--- config.mk ---
export PLATFORM = asap7
export DESIGN_NAME = e203_icb_rr_arbiter
export DESIGN_NICKNAME = d
export VERILOG_FILES = /design/src/rtl/e203_icb_rr_arbiter.sv
export SDC_FILE = /design/constraint.sdc
export NUM_CORES = 1
export LEC_CHECK = 0
export BUFFER_PORTS_ARGS = -buffer_cell BUFx4_ASAP7_75t_R
export CAP_MARGIN = 20
export CORE_MARGIN = 1
export CORE_UTILIZATION = 32
export CORNER = TC
export CTS_CLUSTER_SIZE = 8
export DETAILED_ROUTE_END_ITERATION = 7
export GPL_TIMING_DRIVEN = 0
export PLACE_DENSITY = 0.85
export SETUP_SLACK_MARGIN = 2.0
export SLEW_MARGIN = 20
export SYNTH_ARGS = -nofsm -noshare
export SYNTH_HDL_FRONTEND = slang
export SYNTH_SLANG_ARGS = --single-unit
--- constraint.sdc ---
# times in ps, capacitances in fF
create_clock -name clk -period 340 [get_ports clk]
set_input_delay 17 -clock clk [delete_from_list [all_inputs] [get_ports clk]]
set_output_delay 17 -clock clk [all_outputs]
set_load 1 [all_outputs]
--- src/rtl/e203_icb_rr_arbiter.sv ---
// Two-requester ICB arbiter: round-robin grant, combinational command path,
// in-order response return to the owning requester, ownership locked while
// transactions are outstanding.
module e203_icb_rr_arbiter #(
  parameter int unsigned AW       = 32,
  parameter int unsigned DW       = 32,
  parameter int unsigned OUTS_CNT = 2
) (
  input  logic              clk,
  input  logic              rst,

  input  logic              i0_icb_cmd_valid,
  output logic              i0_icb_cmd_ready,
  input  logic [AW-1:0]     i0_icb_cmd_addr,
  input  logic              i0_icb_cmd_read,
  input  logic [DW-1:0]     i0_icb_cmd_wdata,
  input  logic [DW/8-1:0]   i0_icb_cmd_wmask,
  output logic              i0_icb_rsp_valid,
  input  logic              i0_icb_rsp_ready,
  output logic              i0_icb_rsp_err,
  output logic [DW-1:0]     i0_icb_rsp_rdata,

  input  logic              i1_icb_cmd_valid,
  output logic              i1_icb_cmd_ready,
  input  logic [AW-1:0]     i1_icb_cmd_addr,
  input  logic              i1_icb_cmd_read,
  input  logic [DW-1:0]     i1_icb_cmd_wdata,
  input  logic [DW/8-1:0]   i1_icb_cmd_wmask,
  output logic              i1_icb_rsp_valid,
  input  logic              i1_icb_rsp_ready,
  output logic              i1_icb_rsp_err,
  output logic [DW-1:0]     i1_icb_rsp_rdata,

  output logic              o_icb_cmd_valid,
  input  logic              o_icb_cmd_ready,
  output logic [AW-1:0]     o_icb_cmd_addr,
  output logic              o_icb_cmd_read,
  output logic [DW-1:0]     o_icb_cmd_wdata,
  output logic [DW/8-1:0]   o_icb_cmd_wmask,
  input  logic              o_icb_rsp_valid,
  output logic              o_icb_rsp_ready,
  input  logic              o_icb_rsp_err,
  input  logic [DW-1:0]     o_icb_rsp_rdata
);

  localparam int unsigned MW = DW / 8;
  localparam int unsigned CW = $clog2(OUTS_CNT + 1);
  localparam logic [CW-1:0] CNT_MAX = CW'(OUTS_CNT);

  typedef struct packed {
    logic [AW-1:0] addr;
    logic          read;
    logic [DW-1:0] wdata;
    logic [MW-1:0] wmask;
  } cmd_t;

  logic          own;
  logic [CW-1:0] outs_cnt;
  logic          hold_vld;
  logic          hold_sel;

  logic          sel;
  logic          en;
  logic          cmd_hs;
  logic          rsp_hs;
  cmd_t          cmd0;
  cmd_t          cmd1;
  cmd_t          cmd_sel;

  assign cmd0 = '{addr: i0_icb_cmd_addr, read: i0_icb_cmd_read,
                  wdata: i0_icb_cmd_wdata, wmask: i0_icb_cmd_wmask};
  assign cmd1 = '{addr: i1_icb_cmd_addr, read: i1_icb_cmd_read,
                  wdata: i1_icb_cmd_wdata, wmask: i1_icb_cmd_wmask};

  // Grant selection: stall lock first, then owner lock, then round-robin.
  always_comb begin
    sel = own;
    if (hold_vld) begin
      sel = hold_sel;
    end else if (outs_cnt != '0) begin
      sel = own;
    end else if (i0_icb_cmd_valid && !i1_icb_cmd_valid) begin
      sel = 1'b0;
    end else if (i1_icb_cmd_valid && !i0_icb_cmd_valid) begin
      sel = 1'b1;
    end else if (i0_icb_cmd_valid && i1_icb_cmd_valid) begin
      sel = ~own;
    end
  end

  // Command path: issue enable, valid/ready and payload mux.
  always_comb begin
    en               = (outs_cnt < CNT_MAX) && ((outs_cnt == '0) || (sel == own));
    cmd_sel          = sel ? cmd1 : cmd0;
    o_icb_cmd_valid  = en && (sel ? i1_icb_cmd_valid : i0_icb_cmd_valid);
    o_icb_cmd_addr   = cmd_sel.addr;
    o_icb_cmd_read   = cmd_sel.read;
    o_icb_cmd_wdata  = cmd_sel.wdata;
    o_icb_cmd_wmask  = cmd_sel.wmask;
    i0_icb_cmd_ready = !sel && en && o_icb_cmd_ready;
    i1_icb_cmd_ready =  sel && en && o_icb_cmd_ready;
    cmd_hs           = o_icb_cmd_valid && o_icb_cmd_ready;
  end

  // Response path: valid and ready steered by the current owner.
  always_comb begin
    i0_icb_rsp_valid = !own && o_icb_rsp_valid;
    i1_icb_rsp_valid =  own && o_icb_rsp_valid;
    i0_icb_rsp_err   = o_icb_rsp_err;
    i1_icb_rsp_err   = o_icb_rsp_err;
    i0_icb_rsp_rdata = o_icb_rsp_rdata;
    i1_icb_rsp_rdata = o_icb_rsp_rdata;
    o_icb_rsp_ready  = own ? i1_icb_rsp_ready : i0_icb_rsp_ready;
    rsp_hs           = o_icb_rsp_valid && o_icb_rsp_ready;
  end

  // Ownership, stall lock and outstanding-transaction counter.
  always_ff @(posedge clk or posedge rst) begin
    if (rst) begin
      own      <= 1'b1;
      outs_cnt <= '0;
      hold_vld <= 1'b0;
      hold_sel <= 1'b0;
    end else begin
      hold_vld <= o_icb_cmd_valid && !o_icb_cmd_ready;
      hold_sel <= sel;
      if (cmd_hs) begin
        own <= sel;
      end
      if (cmd_hs && !rsp_hs) begin
        outs_cnt <= outs_cnt + CW'(1);
      end else if (rsp_hs && !cmd_hs && (outs_cnt != '0)) begin
        outs_cnt <= outs_cnt - CW'(1);
      end
    end
  end

endmodule
--- asap7_excerpts/config.mk ---
# Excerpt of asap7/config.mk
# A value set with ?= is a default, which the design's own settings replace.
export DONT_USE_CELLS          = *x1p*_ASAP7* *xp*_ASAP7*
export DONT_USE_CELLS          += SDF* ICG*
export IO_PLACER_H             ?= M4
export IO_PLACER_V             ?= M5
export MIN_ROUTING_LAYER       ?= M2
export MIN_CLK_ROUTING_LAYER   ?= M4
export MAX_ROUTING_LAYER       ?= M7
--- asap7_excerpts/tech.lef ---
# Excerpt of asap7/lef/asap7_tech_1x_201209.lef
LAYER M1
  TYPE ROUTING ;
  DIRECTION VERTICAL ;
  PITCH 0.036 ;
  WIDTH 0.018 ;
END M1
LAYER M2
  TYPE ROUTING ;
  DIRECTION HORIZONTAL ;
  WIDTH 0.018 ;
  PITCH 0.045 0.036 ;
END M2
LAYER M3
  TYPE ROUTING ;
  DIRECTION VERTICAL ;
  PITCH 0.036 ;
  WIDTH 0.018 ;
END M3
LAYER M4
  TYPE ROUTING ;
  DIRECTION HORIZONTAL ;
  PITCH 0.048 ;
  WIDTH 0.024 ;
END M4
LAYER M5
  TYPE ROUTING ;
  DIRECTION VERTICAL ;
  PITCH 0.048 ;
  WIDTH 0.024 ;
END M5
LAYER M6
  TYPE ROUTING ;
  DIRECTION HORIZONTAL ;
  PITCH 0.064 ;
  WIDTH 0.032 ;
END M6
LAYER M7
  TYPE ROUTING ;
  DIRECTION VERTICAL ;
  PITCH 0.064 ;
  WIDTH 0.032 ;
  TYPE ROUTING ;
  DIRECTION VERTICAL ;
END M7
# Excerpt of asap7/lef/asap7sc7p5t_28_R_1x_220121a.lef
SITE asap7sc7p5t
  CLASS CORE ;
  SIZE 0.054 BY 0.270 ;
END asap7sc7p5t
--- asap7_excerpts/setRC.tcl ---
# Excerpt of asap7/setRC.tcl
# Resistance in kohm and capacitance in fF, per um of wire. Final timing uses extracted values instead.
set_layer_rc -layer M2 -resistance 4.62311E-02 -capacitance 1.84542E-01
set_layer_rc -layer M3 -resistance 3.63251E-02 -capacitance 1.53955E-01
set_layer_rc -layer M4 -resistance 2.03083E-02 -capacitance 1.89434E-01
set_layer_rc -layer M5 -resistance 1.93005E-02 -capacitance 1.71593E-01
set_layer_rc -layer M6 -resistance 1.18619E-02 -capacitance 1.76146E-01
set_layer_rc -layer M7 -resistance 1.25311E-02 -capacitance 1.47030E-01
set_wire_rc -signal -resistance 3.23151E-02 -capacitance 1.73323E-01
set_wire_rc -clock -resistance 5.13971E-02 -capacitance 1.44549E-01
--- asap7_excerpts/cells.lib ---
/* An excerpt, not the whole library; the values are those that the flow read. It holds, for a
   selection of cell families, the type with the most instances after synthesis of run 1. Some cells
   of the worst setup path after layout of run 1 are included. Some of that path's arcs have their
   delay table, with only the index points near the path's slews and loads. Of an arc's conditions,
   only those that set its delay on the path are kept. Further tables are examples, with their first
   few index points only. Units and nominal conditions, the same in each file, are given once.
   Everything else is left out. */
/* asap7/lib/NLDM/asap7sc7p5t_AO_RVT_TT_nldm_211120.lib.gz */
library (asap7sc7p5t_AO_RVT_TT_nldm_211120) {
  delay_model : table_lookup;
  capacitive_load_unit (1,ff);
  leakage_power_unit : "1pW";
  time_unit : "1ps";
  voltage_unit : "1V";
  nom_temperature : 25;
  nom_voltage : 0.7;
  operating_conditions (PVT_0P7V_25C) {
    process : 1;
    temperature : 25;
    voltage : 0.7;
  }
  lu_table_template (delay_template_7x7_x1) {
    variable_1 : input_net_transition;
    variable_2 : total_output_net_capacitance;
  }
  power_lut_template (power_template_7x7_x1) {
    variable_1 : input_transition_time;
    variable_2 : total_output_net_capacitance;
  }
  cell (AO21x2_ASAP7_75t_R) {
    area : 0.10206;
    leakage_power () {
      value : 173.034;
    }
    pin (Y) {
      direction : output;
      function : "(A1 * A2) + (B)";
      max_capacitance : 92.16;
      internal_power () {
        related_pin : "B";
        when : "(!A1 * !A2)";
        rise_power (power_template_7x7_x1) {
          index_1 ("5, 10");
          index_2 ("1.44, 2.88, 5.76");
          values ( \
            "0.168997, 0.17741, 0.184944", \
            "0.165393, 0.173412, 0.181299" \
          );
        }
      }
    }
    pin (A1) {
      direction : input;
      capacitance : 0.556339;
      rise_capacitance : 0.556339;
      fall_capacitance : 0.548766;
    }
    pin (A2) {
      direction : input;
      capacitance : 0.5718;
      rise_capacitance : 0.5718;
      fall_capacitance : 0.571398;
    }
    pin (B) {
      direction : input;
      capacitance : 0.572446;
      rise_capacitance : 0.565206;
      fall_capacitance : 0.572446;
    }
  }
  cell (AO22x2_ASAP7_75t_R) {
    area : 0.1458;
    pin (Y) {
      direction : output;
      function : "(A1 * A2) + (B1 * B2)";
      max_capacitance : 92.16;
      timing () {
        related_pin : "B1";
        timing_sense : positive_unate;
        timing_type : combinational;
        when : "(!A1 * A2 * B2)";
        cell_rise (delay_template_7x7_x1) {
          index_1 ("5, 10");
          index_2 ("1.44, 2.88");
          values ( \
            "21.3248, 25.1231", \
            "22.4769, 26.2704" \
          );
        }
      }
    }
    pin (A1) {
      direction : input;
      capacitance : 0.510194;
      rise_capacitance : 0.510194;
      fall_capacitance : 0.509148;
    }
    pin (A2) {
      direction : input;
      capacitance : 0.558678;
      rise_capacitance : 0.552116;
      fall_capacitance : 0.558678;
    }
    pin (B1) {
      direction : input;
      capacitance : 0.546109;
      rise_capacitance : 0.546109;
      fall_capacitance : 0.537744;
    }
    pin (B2) {
      direction : input;
      capacitance : 0.584891;
      rise_capacitance : 0.584861;
      fall_capacitance : 0.584891;
    }
  }
}
/* asap7/lib/NLDM/asap7sc7p5t_INVBUF_RVT_TT_nldm_220122.lib.gz */
library (asap7sc7p5t_INVBUF_RVT_TT_nldm_211120) {
  lu_table_template (delay_template_7x7_x1) {
    variable_1 : input_net_transition;
    variable_2 : total_output_net_capacitance;
  }
  cell (BUFx2_ASAP7_75t_R) {
    area : 0.0729;
    leakage_power () {
      value : 136.426;
    }
    pin (Y) {
      direction : output;
      function : "A";
      max_capacitance : 92.16;
    }
    pin (A) {
      direction : input;
      capacitance : 0.534279;
      rise_capacitance : 0.534279;
      fall_capacitance : 0.53423;
    }
  }
  cell (BUFx6f_ASAP7_75t_R) {
    area : 0.1458;
    pin (Y) {
      direction : output;
      function : "A";
      max_capacitance : 184.32;
      timing () {
        related_pin : "A";
        timing_sense : positive_unate;
        timing_type : combinational;
        cell_fall (delay_template_7x7_x1) {
          index_1 ("10, 20");
          index_2 ("5.76, 11.52");
          values ( \
            "19.9362, 23.7036", \
            "23.4789, 27.2467" \
          );
        }
      }
    }
    pin (A) {
      direction : input;
      capacitance : 1.20287;
      rise_capacitance : 1.20169;
      fall_capacitance : 1.20287;
    }
  }
  cell (INVx8_ASAP7_75t_R) {
    area : 0.1458;
    pin (Y) {
      direction : output;
      function : "!A";
      max_capacitance : 368.64;
      timing () {
        related_pin : "A";
        timing_sense : negative_unate;
        timing_type : combinational;
        cell_fall (delay_template_7x7_x1) {
          index_1 ("10, 20");
          index_2 ("5.76, 11.52");
          values ( \
            "7.63751, 10.2272", \
            "9.94705, 13.3265" \
          );
        }
      }
    }
    pin (A) {
      direction : input;
      capacitance : 4.61057;
      rise_capacitance : 4.61057;
      fall_capacitance : 4.60787;
    }
  }
}
/* asap7/lib/NLDM/asap7sc7p5t_SIMPLE_RVT_TT_nldm_211120.lib.gz */
library (asap7sc7p5t_SIMPLE_RVT_TT_nldm_211120) {
  lu_table_template (delay_template_7x7_x1) {
    variable_1 : input_net_transition;
    variable_2 : total_output_net_capacitance;
  }
  power_lut_template (power_template_7x7_x1) {
    variable_1 : input_transition_time;
    variable_2 : total_output_net_capacitance;
  }
  cell (AND2x2_ASAP7_75t_R) {
    area : 0.08748;
    leakage_power () {
      value : 149.786;
    }
    pin (Y) {
      direction : output;
      function : "(A * B)";
      max_capacitance : 92.16;
      internal_power () {
        related_pin : "B";
        rise_power (power_template_7x7_x1) {
          index_1 ("5, 10");
          index_2 ("1.44, 2.88, 5.76");
          values ( \
            "0.175097, 0.183024, 0.191141", \
            "0.171715, 0.179555, 0.187858" \
          );
        }
      }
    }
    pin (A) {
      direction : input;
      capacitance : 0.483326;
      rise_capacitance : 0.483326;
      fall_capacitance : 0.470103;
    }
    pin (B) {
      direction : input;
      capacitance : 0.526322;
      rise_capacitance : 0.526025;
      fall_capacitance : 0.526322;
    }
  }
  cell (AND3x1_ASAP7_75t_R) {
    area : 0.08748;
    pin (Y) {
      direction : output;
      function : "(A * B * C)";
      max_capacitance : 46.08;
      timing () {
        related_pin : "B";
        timing_sense : positive_unate;
        timing_type : combinational;
        cell_rise (delay_template_7x7_x1) {
          index_1 ("10, 20, 40");
          index_2 ("0.72, 1.44");
          values ( \
            "24.1001, 27.8392", \
            "26.3619, 30.0796", \
            "30.2558, 34.1009" \
          );
        }
      }
    }
    pin (A) {
      direction : input;
      capacitance : 0.589755;
      rise_capacitance : 0.589102;
      fall_capacitance : 0.589755;
    }
    pin (B) {
      direction : input;
      capacitance : 0.553015;
      rise_capacitance : 0.553015;
      fall_capacitance : 0.541101;
    }
    pin (C) {
      direction : input;
      capacitance : 0.55229;
      rise_capacitance : 0.55229;
      fall_capacitance : 0.539277;
    }
  }
  cell (OR2x2_ASAP7_75t_R) {
    area : 0.08748;
    pin (Y) {
      direction : output;
      function : "(A) + (B)";
      max_capacitance : 92.16;
      timing () {
        related_pin : "B";
        timing_sense : positive_unate;
        timing_type : combinational;
        cell_rise (delay_template_7x7_x1) {
          index_1 ("5, 10, 20");
          index_2 ("1.44, 2.88, 5.76");
          values ( \
            "17.883, 21.28, 27.3658", \
            "19.582, 23.0386, 29.118", \
            "22.9323, 26.2979, 32.3602" \
          );
        }
      }
    }
    pin (A) {
      direction : input;
      capacitance : 0.506717;
      rise_capacitance : 0.495458;
      fall_capacitance : 0.506717;
    }
    pin (B) {
      direction : input;
      capacitance : 0.520764;
      rise_capacitance : 0.520764;
      fall_capacitance : 0.519559;
    }
  }
}
======== Cells and area after synthesis of run 1, for the excerpt's cell types ========
cells by type
  cell type                      count  area (sq um)
  AND2x2                         77     6.736
  BUFx2                          73     5.322
  AO21x2                         69     7.042
  BUFx6f                         8      1.166
  AND3x1                         5      0.437
  OR2x2                          2      0.175
  AO22x2                         1      0.146
  types not in the excerpt (19)  40     5.351
  total                          275    26.375

======== Slew, load and delay along the final worst setup path of run 1 ========
Extracted parasitics: loads include the wires, and delays are computed at the effective capacitance, not at the whole load.
start of the path
  kind .................................... flip-flop to output port
  clock arrival at the launching flip-flop .. 35.5 ps
arc by arc
  cell type    pins       transitions   wire delay to the input (ps)  input slew (ps)  fanout  output load (fF)  cell delay (ps)  output arrival (ps)
  DFFASRHQNx1  CLK -> QN  rise -> rise  0.0                           12.7             1       1.43              58.9             94.4
  BUFx6f       A -> Y     rise -> rise  0.2                           26.2             5       3.47              21.6             116.3
  AND3x1       B -> Y     rise -> rise  0.5                           10.1             1       0.69              24.0             140.7
  OR2x2        B -> Y     rise -> rise  0.1                           13.1             1       0.58              18.5             159.3
  AO22x2       B1 -> Y    rise -> rise  0.0                           7.4              1       1.22              21.3             180.6
  BUFx6f       A -> Y     rise -> rise  0.0                           12.0             8       9.60              21.8             202.5
  INVx8        A -> Y     rise -> fall  1.1                           19.7             8       11.30             12.7             216.3
  BUFx6f       A -> Y     fall -> fall  0.8                           15.6             10      6.66              22.0             239.1
  AND2x2       B -> Y     fall -> fall  1.4                           13.7             1       1.18              21.5             262.0
  AO21x2       B -> Y     fall -> fall  0.1                           9.1              1       0.61              24.4             286.5
  BUFx4        A -> Y     fall -> fall  0.0                           8.7              1       1.14              25.3             311.8
at the end point
  data arrival time ....................... 311.9 ps
  data required time ...................... 323.0 ps
  path slack .............................. 11.1 ps

==> results of run 1 <==
[worst max-delay path, delay by kind of cell (launching register included)]
family	cells	cell delay, ps
AO/OA/AOI/OAI	2	46
buffers and inverters	5	103
flip-flops	1	59
AND/OR/NAND/NOR	3	64
[per-stage QoR]
stage / setup slack [ps] / total power [mW] / hold slack [ps]
6_report: 11.1 / 1.09 / 13.2
5_1_grt: 2.19 / 1.13 / 13.1
4_1_cts: 6.59 / 1.08 / 13.1
3_5_place_dp: 36.2 / 1.05 / 33.9
3_3_place_gp: 37.9 / 1.05 / 33.0
2_1_floorplan: 79.1 / 0.634 / 7.12
[final timing paths]
check	from	end	slack, ps
max	outs_cnt[0]	o_icb_cmd_wdata[29]	11
min	i1_icb_cmd_valid	own	13
max reg2reg	own	outs_cnt[0]	74
min reg2reg	own	own	101
max in group asynchronous	rst	own	296
min in group asynchronous	rst	hold_sel	13
[power by group through the flow]
stage / Sequential [mW] / Combinational, mW / Clock (mW)
2_1_floorplan: 0.0357 / 0.598 / 0
3_3_place_gp: 0.0367 / 1.01 / 0
3_5_place_dp: 0.0370 / 1.02 / 0
4_1_cts: 0.0350 / 1.03 / 0.0189
5_1_grt: 0.0359 / 1.08 / 0.0199
6_report: 0.0355 / 1.03 / 0.0190
[cells in the mapped netlist]
library cell	number
AND2x2	77
AND2x4	1
AND3x1	5
AND4x1	2
AO211x2	1
AO21x1	5
AO21x2	69
AO22x2	1
AO32x1	1
AOI211x1	1
AOI21x1	2
BUFx12f	1
BUFx2	73
BUFx3	2
BUFx6f	8
DFFASRHQNx1	5
INVx1	8
INVx5	1
NAND2x1	1
NOR2x1	2
OA211x2	1
OA21x2	1
OR2x2	2
OR3x1	2
TIEHIx1	1
XNOR2x2	2
[cell families (layout without fill, tap and decap cells)]
group | Yosys count | in the layout
buf+inv | 93 | 391
simple gates | 92 | 92
compound gates | 82 | 82
other cells | 1 | 5
flops | 5 | 5
xor+xnor | 2 | 2
[area by class of cell]
class / count / area share
Multi-Input combinational cell: 176 / 0.290
Clock buffer: 4 / 0.00496
Tie cell: 5 / 0.00372
Tap cell: 66 / 0.0328
Inverter: 9 / 0.00844
Timing Repair Buffer: 294 / 0.509
Sequential cell: 5 / 0.0323
Buffer: 84 / 0.119
[registers in the layout, summed over array words and instances (netlist names)]
name and flops:
hold_vld 1, outs_cnt 2, own 1, hold_sel 1
[layer usage]
layer  GRT usage  wire, um  up-vias
M1             -         -     1428
M2         0.218       372     1622
M3         0.228       524      392
M4        0.0864       242      187
M5        0.0720       160        0
M6             0         0        0
M7             0         0        -
[what timing repair did]
action,CTS,global route
gates cloned,0,0
hold buffers,1,0
setup endpoints to repair,65,68
hold endpoints to repair,5,0
gates resized for setup,0,3
setup buffers,3,4
==> qor.txt, run 1 <==
Number of buffer cells added on primary ports: 286
Maximum number of pins on one net before global-route repair: 11
Half-perimeter wire length after placement: 1210 um
Synthesized instance count: 275
Flop pwr share: 0.033
Max incr delay on CP: 59 ps
Starting Density: 0.328
Leading cell types in the layout, fill and taps excluded: BUFx4, BUFx2, AND2x2
Result of the run: complete, no violations
Number of synthesis warnings: 1
Aggregate negative setup slack: 0 ps
GR Util All Layers: 0.122
Layout fillers: 444
Area used by multi-input combinational logic: 17.1 um2
Layout cell share with drive strength beyond 1: 0.932
Distinct cell type count after synthesis: 26
Height of the die: 11.1 um
Internal Power: 0.718 mW
Required time worst endpoint: 323 ps
Power per cell area: 18,500 mW/mm2
Die area: 123 um2
Number of top-level design ports: 320
Clock network power share: 0.017
Capturing element type of the critical path: output port
Non-filler cells, final: 643
Number of vias per cell after detailed routing: 5.64
Cell seen most often among critical-path stages: BUFx6f
Area of the placeable core: 80.4 um2
CTS HTree Levels: 1
CTS sink cnt: 5
Worst supply voltage drop on vdd: 5.52 mV
Static Leak: 60.6 nW
Switching power: 0.370 mW
Type of element launching the critical path: flip-flop
Switching share of power: 0.340
End-of-flow core utilization: 0.731
Number of DRC violations after detailed-routing iteration 0: 38
Synth top area share: 0.267
Top cells by area in the synthesized netlist: AO21x2, AND2x2, BUFx2
Global-route wire length before repair: 1890 um
Routed length per instance: 2.02 um
TritonCTS clock tree: built
Dominant combinational cell family by area after synthesis: compound AO/OA/AOI/OAI gates
Final Critical Period: 329 ps
Mean post-synth cell area: 0.0959 um2
Worst Path Max Fanout: 10
Share of the synthesized area in compound gates (AO/OA/AOI/OAI): 0.326
CP cell instances: BUFx6f, AND3x1, OR2x2, AO22x2, BUFx6f, INVx8, BUFx6f, AND2x2, AO21x2, BUFx4
Chip Width: 11.1 um
Total number of vias: 3,629
Synthesized-area fraction occupied by adder cells: 0
Setup CP Type: reg2out
Maximum number of buffers from clock root to sink: 2
Max-slew violations: 0
Routability congestion estimate: 0.579
Max_slew headroom: 0.856
Placed standard-cell area: 57.7 um2
Number of iterations in the first detailed-routing pass: 3
Number of CTS-inserted buffers: 3
R2r worst-path depth: 8
Simple-gate share of the synthesized area: 0.308
Post-Synthesis Cell Area: 26.4 um2
Transition at the pin with the smallest max-transition slack: 46.0 ps
Unrepaired setup endpoints after global routing: no
Number of global-route vias before repair: 3,692
Highest achievable clock rate: 3.04 GHz
Total setup violations reported at the end of the flow: 0
Row count: 33
Clock tree root buffer cell: BUFx2
Worst clock skew on the final layout: 1.74 ps
Detailed-route wire length: 1300 um
Share of the clock period used by the worst path: 0.967
Layout Nets: 757
ANT nets after route: 0
Combinational power share: 0.950
Area overhead of the layout relative to synthesis: 123%
Clk slew on worst S/H paths: 13 ps
Instance count along the most critical hold path: 2
Post-synth top area cell: AO21x2
Max capacitance violation total: 0
Post-synthesis share of cell area spent on xor and xnor gates: 0.0122
Global route total overflow: 0
Tightest Hold Check Type: in2reg
DRC Markers: 0
Worst Path Arrival: 312 ps
Final Hold Vio Count: 0
Antenna diodes: 0
Sequential-to-total area share from yosys stat: 0.0719
Clock latency at the later pin of the worst-skew pair: 36 ps
Number of instances in the placed design: 631
Most common cell after layout, fill and taps aside: BUFx4
Master of the slowest instance on the critical path: DFFASRHQNx1
Flip-flop and latch area: 1.90 um2
Flops & latches, synth: 5
Finished Cell Area: 58.7 um2
Note: power is estimated with default switching activity, not from simulation.
==> run 2: changes to the inputs <==
BUFFER_PORTS_ARGS = default   (was -buffer_cell BUFx4_ASAP7_75t_R)
CORE_AREA = 1 1 10.1 10.3   (was default)
CORE_MARGIN = default   (was 1)
CORE_UTILIZATION = default   (was 32)
DIE_AREA = 0 0 11.1 11.3   (was default)
DONT_BUFFER_PORTS = 1   (was default)
PLACE_DENSITY = 0.49   (was 0.85)
==> qor.txt, run 2 (synthesis gave the netlist of run 1 again) <==
Result of the run: complete, no violations
Final Critical Period: 323 ps (-5.54 ps)
Register with the highest flop count: outs_cnt
Max-slew violations: 0 (unchanged)
Fin Hold WS: 2.77 ps (-10.4 ps)
Maximum number of buffers from clock root to sink: 2 (unchanged)
End-of-flow core utilization: 0.350 (-0.381)
Chip Width: 11.1 um (+0.20%)
Transition at the pin with the smallest max-transition slack: 63.8 ps (+17.8 ps)
Clock network power share: 0.026 (+0.009)
Height of the die: 11.3 um (+2.0%)
Share of the clock period used by the worst path: 0.951 (-0.0163)
Worst clock skew on the final layout: 1.37 ps (-0.368 ps)
Number of instances in the placed design: 347 (-45%)
DRC Markers: 0 (unchanged)
Final Hold Vio Count: 0 (unchanged)
Cell seen most often among critical-path stages: BUFx6f
Total setup violations reported at the end of the flow: 0 (unchanged)
CP cell instances: AND3x1, OR2x2, AO22x2, BUFx6f, INVx5, BUFx6f, AND2x2, AO21x2
Worst Path Arrival: 306 ps (-6 ps)
Flop pwr share: 0.051 (+0.018)
Static Leak: 25.5 nW (-58%)
Starting Density: 0.317 (-0.0116)
Unrepaired setup endpoints after global routing: no
Area overhead of the layout relative to synthesis: 10.7%
Internal Power: 0.406 mW (-43%)
Number of vias per cell after detailed routing: 6.81 (+21%)
Routability congestion estimate: 0.542 (-6.3%)
Highest achievable clock rate: 3.09 GHz (+1.7%)
Number of top-level design ports: 320 (unchanged)
Max capacitance violation total: 0 (unchanged)
Row count: 34 (+3.0%)
Aggregate negative setup slack: 0 ps (unchanged)
Setup CP Type: reg2out
Number of iterations in the first detailed-routing pass: 2 (-1)
Leading cell types in the layout, fill and taps excluded: BUFx2, AND2x2, AO21x2
Total number of vias: 2,426 (-33%)
Max incr delay on CP: 81 ps (+22 ps)
Detailed-route wire length: 953 um (-27%)
CTS HTree Levels: 1 (unchanged)
Power per cell area: 24,400 mW/mm2 (+32%)
Clock tree root buffer cell: BUFx2
Required time worst endpoint: 323 ps (about the same)
Global route total overflow: 0 (unchanged)
Antenna diodes: 0 (unchanged)
Tightest Hold Check Type: in2reg
# resized after CTS: 0 (unchanged)
Number of global-route vias before repair: 2,624 (-29%)
Worst supply voltage drop on vdd: 4.90 mV (-11%)
Half-perimeter wire length after placement: 872 um (-28%)
Worst Path Max Fanout: 10 (unchanged)
ANT nets after route: 0 (unchanged)
Layout Nets: 468 (-38%)
Switching share of power: 0.430 (+0.0894)
Max_slew headroom: 0.801 (-0.0555)
Type of element launching the critical path: flip-flop
Capturing element type of the critical path: output port
Number of CTS-inserted buffers: 3 (unchanged)
Number of buffer cells added on primary ports: 0 (-100%)
Layout cell share with drive strength beyond 1: 0.865 (-0.0678)
GR Util All Layers: 0.0816 (-0.0406)
CTS sink cnt: 5 (unchanged)
Clk slew on worst S/H paths: 12 ps (about the same)
Routed length per instance: 2.68 um (+32%)
Number of DRC violations after detailed-routing iteration 0: 16 (-58%)
Maximum number of pins on one net before global-route repair: 11 (unchanged)
Die area: 125 um2 (+2.2%)
TritonCTS clock tree: built
Overall power after layout: 0.712 mW (-35%)
Area of the placeable core: 83.3 um2 (+3.6%)
Non-filler cells, final: 356 (-45%)
Master of the slowest instance on the critical path: DFFASRHQNx1
Clock latency at the later pin of the worst-skew pair: 36 ps (about the same)
Most common cell after layout, fill and taps aside: BUFx2
Largest register FFs: 2 (unchanged)
Switching power: 0.306 mW (-17%)
Global-route wire length before repair: 1310 um (-31%)
Combinational power share: 0.922 (-0.028)
## run 2: worst paths after layout
check	startpoint	end	slack [ps]	cells after the start
worst max-delay path	outs_cnt[1]	o_icb_cmd_wdata[20]	17	8
worst min-delay path	i1_icb_cmd_valid	own	3	2
worst max register to register	outs_cnt[1]	own	76	7
worst min register to register	own	own	91	3
max in group asynchronous	rst	own	298	4
min in group asynchronous	rst	hold_sel	15	4
## run 2: timing repair
action,in CTS,in global routing
hold endpoints to repair,7,0
hold buffers,5,0
setup buffers,0,0
## run 2: layout make-up
cell class                 count  area [um2]
fill                         452        54.1
multi-input combinational    176        17.1
buffer                        84        6.93
tap                           68        1.98
sequential                     5        1.90
inverter                       9       0.452
timing repair buffer           5       0.365
clock buffer                   4       0.292
tie                            5       0.219
## run 2: stage by stage
stage	instance area [um2]	setup slack, ps
floorplan	26.6	79.1
global placement	28.5	57.0
detailed placement	28.5	55.6
CTS	29.2	15.4
global route	29.2	2.61
finish	29.2	16.6
## run 2: metal layers
metal  wire length, um  part of all wire  up-vias  track usage
M7                   0                 0        -            0
M6                   0                 0        0            0
M5                 180              0.19        0       0.0706
M4                 186              0.20      193       0.0597
M3                 327              0.34      368        0.132
M2                 259              0.27     1015        0.149
M1                   -                 -      850            -
## run 2: power groups by stage
| stage | registers [mW] | clock network [mW] | logic [mW] |
|---|---|---|---|
| 2_1_floorplan | 0.0357 | 0 | 0.598 |
| 5_1_grt | 0.0376 | 0.0202 | 0.689 |
| 3_5_place_dp | 0.0373 | 0 | 0.666 |
| 3_3_place_gp | 0.0373 | 0 | 0.664 |
| 4_1_cts | 0.0369 | 0.0191 | 0.667 |
| 6_report | 0.0367 | 0.0188 | 0.657 |
## run 2: worst max-delay path, delay by kind of cell, from the launching register on
family | cells | cell delay (ps)
buf+inv | 3 | 62
compound gates | 2 | 48
simple gates | 3 | 73
flops | 1 | 81
==> run 3: changes to the inputs <==
GPL_TIMING_DRIVEN = default   (was 0)
clock period = 420 ps   (was 340 ps; I/O delays follow)
==> qor.txt, run 3 (synthesis gave the netlist of run 1 again) <==
Result of the run: complete, no violations
Worst Path Max Fanout: 70 (+60)
Tightest Hold Check Type: in2async
Worst setup path start: outs_cnt[0]
Register with the highest flop count: outs_cnt
Type of element launching the critical path: flip-flop
Total number of vias: 2,068 (-15%)
Aggregate negative setup slack: 0 ps (unchanged)
TritonCTS clock tree: built
Detailed-route wire length: 756 um (-21%)
ANT nets after route: 0 (unchanged)
Area overhead of the layout relative to synthesis: -14.4%
Chip Width: 11.1 um (unchanged)
Setup slack of the critical path after layout: 35.2 ps (+18.6 ps)
Number of buffer cells added on primary ports: 0 (unchanged)
Layout cell share with drive strength beyond 1: 0.811 (-0.0539)
Routability congestion estimate: 0.547 (+0.92%)
Maximum number of buffers from clock root to sink: 2 (unchanged)
Critical R2R Launch: outs_cnt[0]
Delay-heaviest family, CP: flip-flops
Height of the die: 11.3 um (unchanged)
CTS HTree Levels: 1 (unchanged)
DRC Markers: 0 (unchanged)
Total setup violations reported at the end of the flow: 0 (unchanged)
Setup CP Type: reg2out
Placement-stage worst setup slack: 90.7 ps (+35.1 ps)
Layout Nets: 386 (-18%)
Max_slew headroom: 0.395 (-0.406)
Final Hold Vio Count: 0 (unchanged)
Area used by multi-input combinational logic: 17.1 um2 (unchanged)
Clk slew on worst S/H paths: 12 ps (about the same)
Clock tree root buffer cell: BUFx2
Max capacitance violation total: 0 (unchanged)
Max incr delay on CP: 92 ps (+11 ps)
Layout fillers: 386 (-15%)
Capturing element type of the critical path: output port
CP cell instances: AND4x1, NOR2x1, AO22x2, BUFx3, AO21x2
Number of vias per cell after detailed routing: 7.55 (+11%)
Number of global-route vias before repair: 2,026 (-23%)
Global-route wire length before repair: 1040 um (-21%)
Worst clock skew on the final layout: 1.72 ps (+0.345 ps)
Leading cell types in the layout, fill and taps excluded: AND2x2, AO21x2, INVx1, BUFx2
Routed length per instance: 2.76 um (+3.1%)
CP bufs+invs: 1 (-2)
Worst Path Arrival: 364 ps (+57 ps)
GR Util All Layers: 0.0638 (-0.0179)
Number of CTS-inserted buffers: 3 (unchanged)
Die area: 125 um2 (unchanged)
Global route total overflow: 0 (unchanged)
Master of the slowest instance on the critical path: DFFASRHQNx1
Transition at the pin with the smallest max-transition slack: 194 ps (+130 ps)
Final Critical Period: 385 ps
Area of the placeable core: 83.3 um2 (unchanged)
Required time worst endpoint: 399 ps (+76 ps)
Maximum number of pins on one net before global-route repair: 71 (+60)
Unrepaired setup endpoints after global routing: no
Most common cell after layout, fill and taps aside: AND2x2
Max-slew violations: 0 (unchanged)
Flip-flop and latch area: 1.90 um2 (unchanged)
Share of the clock period used by the worst path: 0.916
Number of DRC violations after detailed-routing iteration 0: 40 (+24)
Starting Density: 0.317 (unchanged)
Half-perimeter wire length after placement: 652 um (-25%)
CTS sink cnt: 5 (unchanged)
Highest achievable clock rate: 2.60 GHz
Antenna diodes: 0 (unchanged)
Largest register FFs: 2 (unchanged)
Number of top-level design ports: 320 (unchanged)
Row count: 34 (unchanged)
Number of iterations in the first detailed-routing pass: 3 (+1)
Clock latency at the later pin of the worst-skew pair: 36 ps (about the same)
==> run 3: path summary, 6_finish.rpt <==
kind	endpoint	slack, ps	cells past startpoint
hold / removal	hold_sel	2	3
setup reg to reg	own	119	7
max in group asynchronous	own	392	3
hold reg to reg	own	98	2
min in group clk	own	7	2
setup / recovery	o_icb_cmd_addr[11]	35	5
==> run 3: timing repair <==
action / in CTS / in global routing
endpoints found under the hold margin: 7 / 0
hold buffers: 4 / 0
setup buffers: 0 / 0
resized for setup: 0 / 0
==> run 3: cell type report <==
| cell class | instances | area share |
|---|---|---|
| flip-flops and latches | 5 | 0.0840 |
| tie cells | 5 | 0.00969 |
| well taps | 68 | 0.0879 |
| multi-input cells | 176 | 0.756 |
| repair buffers | 7 | 0.0297 |
| inverters | 9 | 0.0200 |
| clock buffers | 4 | 0.0129 |
==> run 3: stage by stage <==
| stage | cell area (um2) | util | hold slack [ps] | cells |
|---|---|---|---|---|
| finish | 22.6 | 0.271 | 2.03 | 274 |
| global route | 22.6 | 0.271 | 2.36 | 274 |
| CTS | 22.6 | 0.271 | 2.02 | 274 |
| detailed placement | 22.0 | 0.264 | 13.4 | 266 |
| global placement | 22.0 | 0.264 | 13.3 | 266 |
| floorplan | 26.6 | - | 11.1 | 279 |
==> run 3: worst register-to-register path, stage delays in order, from the launching register on <==
cell,delay [ps]
DFFASRHQNx1,92
AND4x1,45
NOR2x1,12
AO22x2,33
INVx5,20
BUFx6f,33
AND2x4,30
AO21x1,18
==> run 3: layer usage <==
layer  track usage  vias up  routed length, um
M6          0.0178        4                 18
M3          0.0979      250                244
M2           0.118      896                207
M1               -      686                  -
M4          0.0504      186                160
M7               0        -                  0
M5          0.0444       46                125
Power of run 3 is left out: the tool's default activity adds up to more than one toggle a clock period on the data nets, which glitch-free logic cannot reach.
